<file path="src/rtl/mma_ctrl_pkg.sv">
// mma_ctrl_pkg: shared state encoding and count-width helper for the MMA tile sequencer
package mma_ctrl_pkg;

    typedef enum logic [1:0] {IDLE, ACCUM, OUTPUT} mma_state_t;

    function automatic int kt_width(input int max_kt);
        return $clog2(max_kt + 1);
    endfunction

endpackage

</file>
<file path="src/rtl/matrix_multiplication_accumulation.sv">
// matrix_multiplication_accumulation: combinational signed D = A*B + C, sums wrap at 4P bits
module matrix_multiplication_accumulation #(
    parameter int M = 2,
    parameter int N = 2,
    parameter int K = 2,
    parameter int P = 8
) (
    input  logic [M-1:0][K-1:0][P-1:0]   a,
    input  logic [K-1:0][N-1:0][P-1:0]   b,
    input  logic [M-1:0][N-1:0][4*P-1:0] c,
    output logic [M-1:0][N-1:0][4*P-1:0] d
);

    // Low 4P bits of the product of sign-extended operands equal the signed product mod 2^4P
    function automatic logic [4*P-1:0] sext(input logic [P-1:0] x);
        return {{(3*P){x[P-1]}}, x};
    endfunction

    always_comb begin
        d = c;
        for (int i = 0; i < M; i++)
            for (int j = 0; j < N; j++)
                for (int k = 0; k < K; k++)
                    d[i][j] = d[i][j] + sext(a[i][k]) * sext(b[k][j]);
    end

endmodule

</file>
<file path="src/rtl/mma_tile_sequencer.sv">
// mma_tile_sequencer: streams A/B tile pairs through the MAC datapath, returns the accumulated result
module mma_tile_sequencer
    import mma_ctrl_pkg::*;
#(
    parameter int M      = 2,
    parameter int N      = 2,
    parameter int K      = 2,
    parameter int P      = 8,
    parameter int MAX_KT = 16
) (
    input  logic                                clk,
    input  logic                                rst,
    input  logic                                start,
    input  logic [kt_width(MAX_KT)-1:0]         num_k_tiles,
    input  logic [M-1:0][N-1:0][4*P-1:0]        c_init,
    output logic                                busy,
    input  logic                                a_valid,
    output logic                                a_ready,
    input  logic [M-1:0][K-1:0][P-1:0]          a_tile,
    input  logic                                b_valid,
    output logic                                b_ready,
    input  logic [K-1:0][N-1:0][P-1:0]          b_tile,
    output logic                                d_valid,
    input  logic                                d_ready,
    output logic [M-1:0][N-1:0][4*P-1:0]        d_out,
    output logic                                done
);

    localparam int KW = kt_width(MAX_KT);

    mma_state_t state, next_state;
    logic [KW-1:0] cnt;
    logic [M-1:0][N-1:0][4*P-1:0] acc, mac_d;
    logic accept, consume;

    matrix_multiplication_accumulation #(.M(M), .N(N), .K(K), .P(P)) u_mac (
        .a(a_tile),
        .b(b_tile),
        .c(acc),
        .d(mac_d)
    );

    // A and B move as a pair: neither side is acknowledged unless both are offered
    assign accept  = state == IDLE && start;
    assign consume = state == ACCUM && a_valid && b_valid;
    assign busy    = state != IDLE;
    assign a_ready = consume;
    assign b_ready = consume;
    assign d_valid = state == OUTPUT;
    assign d_out   = acc;
    assign done    = d_valid && d_ready;

    always_comb begin
        next_state = state;
        if (accept)
            next_state = num_k_tiles != '0 ? ACCUM : OUTPUT;
        else if (consume && cnt == KW'(1))
            next_state = OUTPUT;
        else if (done)
            next_state = IDLE;
    end

    always_ff @(posedge clk or posedge rst) begin
        if (rst) begin
            state <= IDLE;
            acc   <= '0;
            cnt   <= '0;
        end else begin
            state <= next_state;
            if (accept) begin
                acc <= c_init;
                cnt <= num_k_tiles;
            end else if (consume) begin
                acc <= mac_d;
                cnt <= cnt - KW'(1);
            end
        end
    end

endmodule

</file>
<file path="config.mk">
export PLATFORM = asap7
export DESIGN_NAME = mma_tile_sequencer
export DESIGN_NICKNAME = d
export VERILOG_FILES = /design/src/rtl/mma_ctrl_pkg.sv /design/src/rtl/matrix_multiplication_accumulation.sv /design/src/rtl/mma_tile_sequencer.sv
export SDC_FILE = /design/constraint.sdc
export NUM_CORES = 2
export LEC_CHECK = 0
export ABC_AREA = 0
export BUFFER_PORTS_ARGS = -buffer_cell BUFx3_ASAP7_75t_R
export CORE_MARGIN = 1
export CORE_UTILIZATION = 65
export CORNER = WC
export CTS_CLUSTER_DIAMETER = 30
export DETAILED_ROUTE_END_ITERATION = 8
export PLACE_DENSITY = 0.85
export SLEW_MARGIN = 20
export SYNTH_ARGS = -nofsm -noshare
export SYNTH_HDL_FRONTEND = slang
export SYNTH_HIERARCHICAL = 1
export SYNTH_MINIMUM_KEEP_SIZE = 0
export SYNTH_SLANG_ARGS = --single-unit
</file>
<file path="constraint.sdc">
# times in ps, capacitances in fF
create_clock -name clk -period 3620 [get_ports clk]
set_input_delay 724 -clock clk [delete_from_list [all_inputs] [get_ports clk]]
set_output_delay 724 -clock clk [all_outputs]
set_load 5 [all_outputs]
</file>
### Yosys cells after proc, flatten, opt, wreduce, memory -nomap -nowiden

Cells that the tools add are included.

* input bits: 203
* logic and storage cells: 44
* register bits after elaboration: 135
* output and inout bits: 133

* reduce and logical (&&, ||, !) cells: 10
* equality and inequality tests: 3
* multipliers: 8
* add/subtract/negate cells: 9
* mux-type cells: 8

Operator list (count)
* adder 32 bit: 8
* two-way mux 128 bit: 2
* multiplier 8 x 8 -> 16 bit: 8
* two-way mux 5 bit: 2
* two-way mux 2 bit: 4
* == test 5 x 1 -> 1 bit, second input constant: 1
* logical AND 1 bit: 5
* nonzero test 5 bit: 1
* subtractor 5 x 1 -> 5 bit, second input constant: 1
* nonzero test 2 bit: 2
* nonzero test 3 bit: 1
* == test 2 x 1 -> 1 bit, second input constant: 1
* == test 2 bit, second input constant: 1
* logical NOT 2 bit: 1

### Depth between registers and ports, before layout

* depth after elaboration: 6
* gate-level depth with buffers: 35
* gate-level depth less buffers: 34

### By module

Netlist, hierarchy kept.

By module, submodules not included
* matrix_multiplication_accumulation: seq. area each 0.000 um^2, area an instance 377.199 um^2, cells an instance 3325, instances 1
* mma_tile_sequencer: seq. area each 51.176 um^2, area an instance 115.984 um^2, cells an instance 803, instances 1

### Least setup slack after synthesis

No wires, ideal clock.

* path type: input to register
* start: input b_tile[25] (netlist name)
* end: register acc (netlist bit d_out[62])
* path buffers: 2
* arrival time: 2709.8 ps
* setup slack: 876.1 ps
* setup time: 34.1 ps
* required time: 3585.9 ps
* stages on the path: 35
* cell sequence: BUFx2 > BUFx2 > NAND2x1 > XNOR2x2 > FAx1 > XOR2x2 > FAx1 > OR3x1 > FAx1 > INVx1 > FAx1 > INVx1 > MAJx2 > MAJx2 > MAJx2 > MAJx2 > MAJx2 > MAJx2 > MAJx2 > MAJx2 > NAND2x1 > FAx1 > XOR2x2 > AOI211x1 > NAND2x1 > OA21x2 > AO21x1 > MAJx2 > AOI21x1 > AO221x1 > AO32x1 > XOR2x2 > AND5x1 > AO221x1 > OA21x2

RTL lines
* from (decl): RTL line mma_tile_sequencer.sv:22 `input logic [K-1:0][N-1:0][P-1:0] b_tile,`
* to (signal assigned): RTL line mma_tile_sequencer.sv:71 `acc <= c_init;`
* to (signal assigned): RTL line mma_tile_sequencer.sv:74 `acc <= mac_d;`
* to (decl): RTL line mma_tile_sequencer.sv:33 `logic [M-1:0][N-1:0][4*P-1:0] acc, mac_d;`

==> run_results.csv <==
group,metric,value,unit
status,status,"completed",
cells_and_area,diodes,0,
floorplanning,die_area,873,µm²
sta,worstMarginPinSlew,249,ps
global_route,grt_pass1_vias,34000,
cells_and_area,syn2layout_area_growth,7.41,%
worst_setup_path,slowest_stage,"FAx1",
yosys,ys_seq_area_frac,0.104,
clock_network,cts_sinks,135,
clock_network,clk_latency,130,ps
place,port_buffers,335,
floorplanning,rows,101,
sta,max_freq,376,MHz
global_route,grt_max_degree,91,
sta,period_share,0.734,
route,drtIter0Drc,1219,
yosys,synthAdderAreaFrac,0.272,
sta,slew_headroom,0.222,
sta,setup_tns,0,ps
yosys,synthXorXnorAreaFrac,0.180,
flow_run,maxCapViolations,0,
floorplanning,core_area,750,µm²
floorplanning,ioPinCount,336,
route,drt-m2-wl,3.38,mm
worst_setup_path,path_max_fanout,21,
yosys,synth-compound-area-share,0.132,
route,drt_drc_violations_left,0,
yosys,synth_comb_area_leader,"adder cells",
clock_network,clk_path_buf_depth,2,
route,first_pass_iters,5,
yosys,synth-simple-area-share,0.201,
sta,grt_setup_unrepaired,"no",
route,via_per_inst,7.79,
clock_network,cts_tree,"done",
global_route,grt_pass1_wl,17.2,mm
sta,fin_ws,963,ps
sta,setup_viol,0,
clock_network,clockRootBuffer,"BUFx8",
worst_setup_path,crit_required,3701,ps
route,vias,36400,
sta,skew,16.7,ps
route,route.m4.wl,1.78,mm
clock_network,hold_buffers,0,
floorplanning,initial_core_util,0.658,
global_route,grtUsageTotal,0.151,
clock_network,cts_setup_buffers,0,
route,wl_per_cell,2.31,µm
route,routed_wl,10.8,mm
clock_network,cts_resized,0,
clock_network,cts_inserted_buffers,17,
sta,fin_crit,2657,ps
yosys,synth_ff_type,"DFFASRHQNx1",
yosys,synth_cells,4128,
place,preCtsSetupSlack,859,ps
place,dp_hpwl,8.68,mm
place,place.gp.congestion,0.603,
yosys,yosys_warnings,33,
worst_setup_path,worst_path_largest_cell_delay,200,ps
worst_setup_path,arrival,2738,ps
yosys,synth-seq-cells,135,
floorplanning,die_w,29.5,µm
global_route,grt-ovfl-total,0,
cells_and_area,drive_gt1_frac,0.438,
sta,finalMaxSlewViolations,0,
yosys,syn_avg_cell_area,0.119,µm²
cells_and_area,nets,5125,
floorplanning,fp.dieH,29.5,µm
hold_path,hp-class,"register to register",
clock_network,htree_levels,4,
worst_setup_path,cp-end-kind,"register",
yosys,netlist_area,493,µm²
route,wl_m3,5.37,mm
route,postRouteAntennaNets,0,
yosys,async_flop_share,1.00,
sta,finalHoldViolCount,0,
worst_setup_path,startpoint_type,"input pin",
yosys,synthDistinctLibCells,43,
worst_setup_path,crit_top_cell,"MAJx2",
clock_network,clkTransAtPathRegs,20,ps
worst_setup_path,critPathKind,"input pin to register",
cells_and_area,fillers,3901,
==> cells in the mapped netlist, drive strengths merged, types with 15 or more instances <==
library cell	count	share of area
NAND2	172	0.031
AND2	499	0.089
BUF	249	0.038
AND4	31	0.0064
DFFASRHQN	135	0.10
XOR2	204	0.066
AO221	145	0.043
OR2	36	0.0064
OA211	28	0.0066
AO32	15	0.0035
NOR2	74	0.013
XNOR2	349	0.11
OR3	27	0.0048
AOI21	22	0.0052
AND5	128	0.030
INV	823	0.073
FA	510	0.21
OAI21	18	0.0043
MAJ	230	0.061
AND3	89	0.016
OA21	168	0.035
AO21	109	0.019
==> metal layers <==
layer | GRT usage | vias to the layer above | share of wire
M3 | 0.310 | 3257 | 0.50
M6 | 0 | 0 | 0
M5 | 0.0259 | 0 | 0.027
M2 | 0.356 | 20400 | 0.31
M4 | 0.0478 | 255 | 0.16
M1 | - | 12500 | -
M7 | 0 | - | 0
==> metrics by stage <==
stage	hold slack [ps]	util	cell area, µm²	cells
final	113	0.707	530	4678
after global routing	117	0.707	530	4678
after global placement	110	0.693	519	4624
after CTS	111	0.704	527	4664
after detailed placement	109	0.694	520	4632
after floorplan	105	-	499	4262
==> worst max-delay path: cells and delay by family <==
family                     cells  cell delay, ps
adders and majority gates     13             840
and+or+nand+nor                9             477
buffers and inverters          4             260
AOI/OAI and AO/OA              6             252
xor gates and xnor gates       3             164
==> flip-flops by register name (all words and copies together), names as in the netlist <==
register	flops
state	2
d_out	128
cnt	5
==> kinds of logic after synthesis <==
family	Yosys count
and+or+nand+nor	1075
other	1
adders and majority gates	740
DFF	135
AOI/OAI and AO/OA	552
buffers and inverters	1072
xor gates and xnor gates	553
==> layout make-up <==
cell class | instances | area, µm² | share of cell area
Clock buffer | 21 | 5.93 | 0.0112
Clock inverter | 11 | 1.49 | 0.00281
Inverter | 823 | 36.1 | 0.0682
Multi-Input combinational cell | 2920 | 387 | 0.731
Sequential cell | 135 | 51.2 | 0.0966
Tap cell | 253 | 7.38 | 0.0139
Tie cell | 135 | 5.90 | 0.0111
Timing Repair Buffer | 380 | 34.4 | 0.0649
==> path summary, 6_finish.rpt <==
kind	startpoint	to	slack (ps)	depth (start not counted)
worst max-delay path	b_tile[16]	d_out[95]	963	35
min in group asynchronous	rst	d_out[29]	657	2
max in group asynchronous	rst	d_out[99]	2758	3
worst max register to register	d_out[1]	d_out[27]	2235	30
worst min-delay path	cnt[2]	cnt[2]	113	2
worst min register to register	cnt[2]	cnt[2]	113	2
==> placed cells by master, fill, tap and decap left out, drive strengths merged, types with 3 or more instances in the layout <==
cell and count:
MAJ 230, AOI22 9, TIEHI 135, DFFASRHQN 135, AOI211 9, OR3 27
AO22 12, AO32 15, FA 510, XNOR2 349, INV 832, AO221 145
NOR3 8, BUF 401, NOR2 74, OAI21 18, OR4 7, XOR2 204
OA21 168, OR2 36, NAND2 172, AO21 109, AOI21 22, NAND3 3
AND2 499, AND3 89, AND4 31, AND5 128, OA22 6, OA211 28
Power is left out: the tool's default activity adds up to more than one toggle a clock period on the data nets, which glitch-free logic cannot reach.
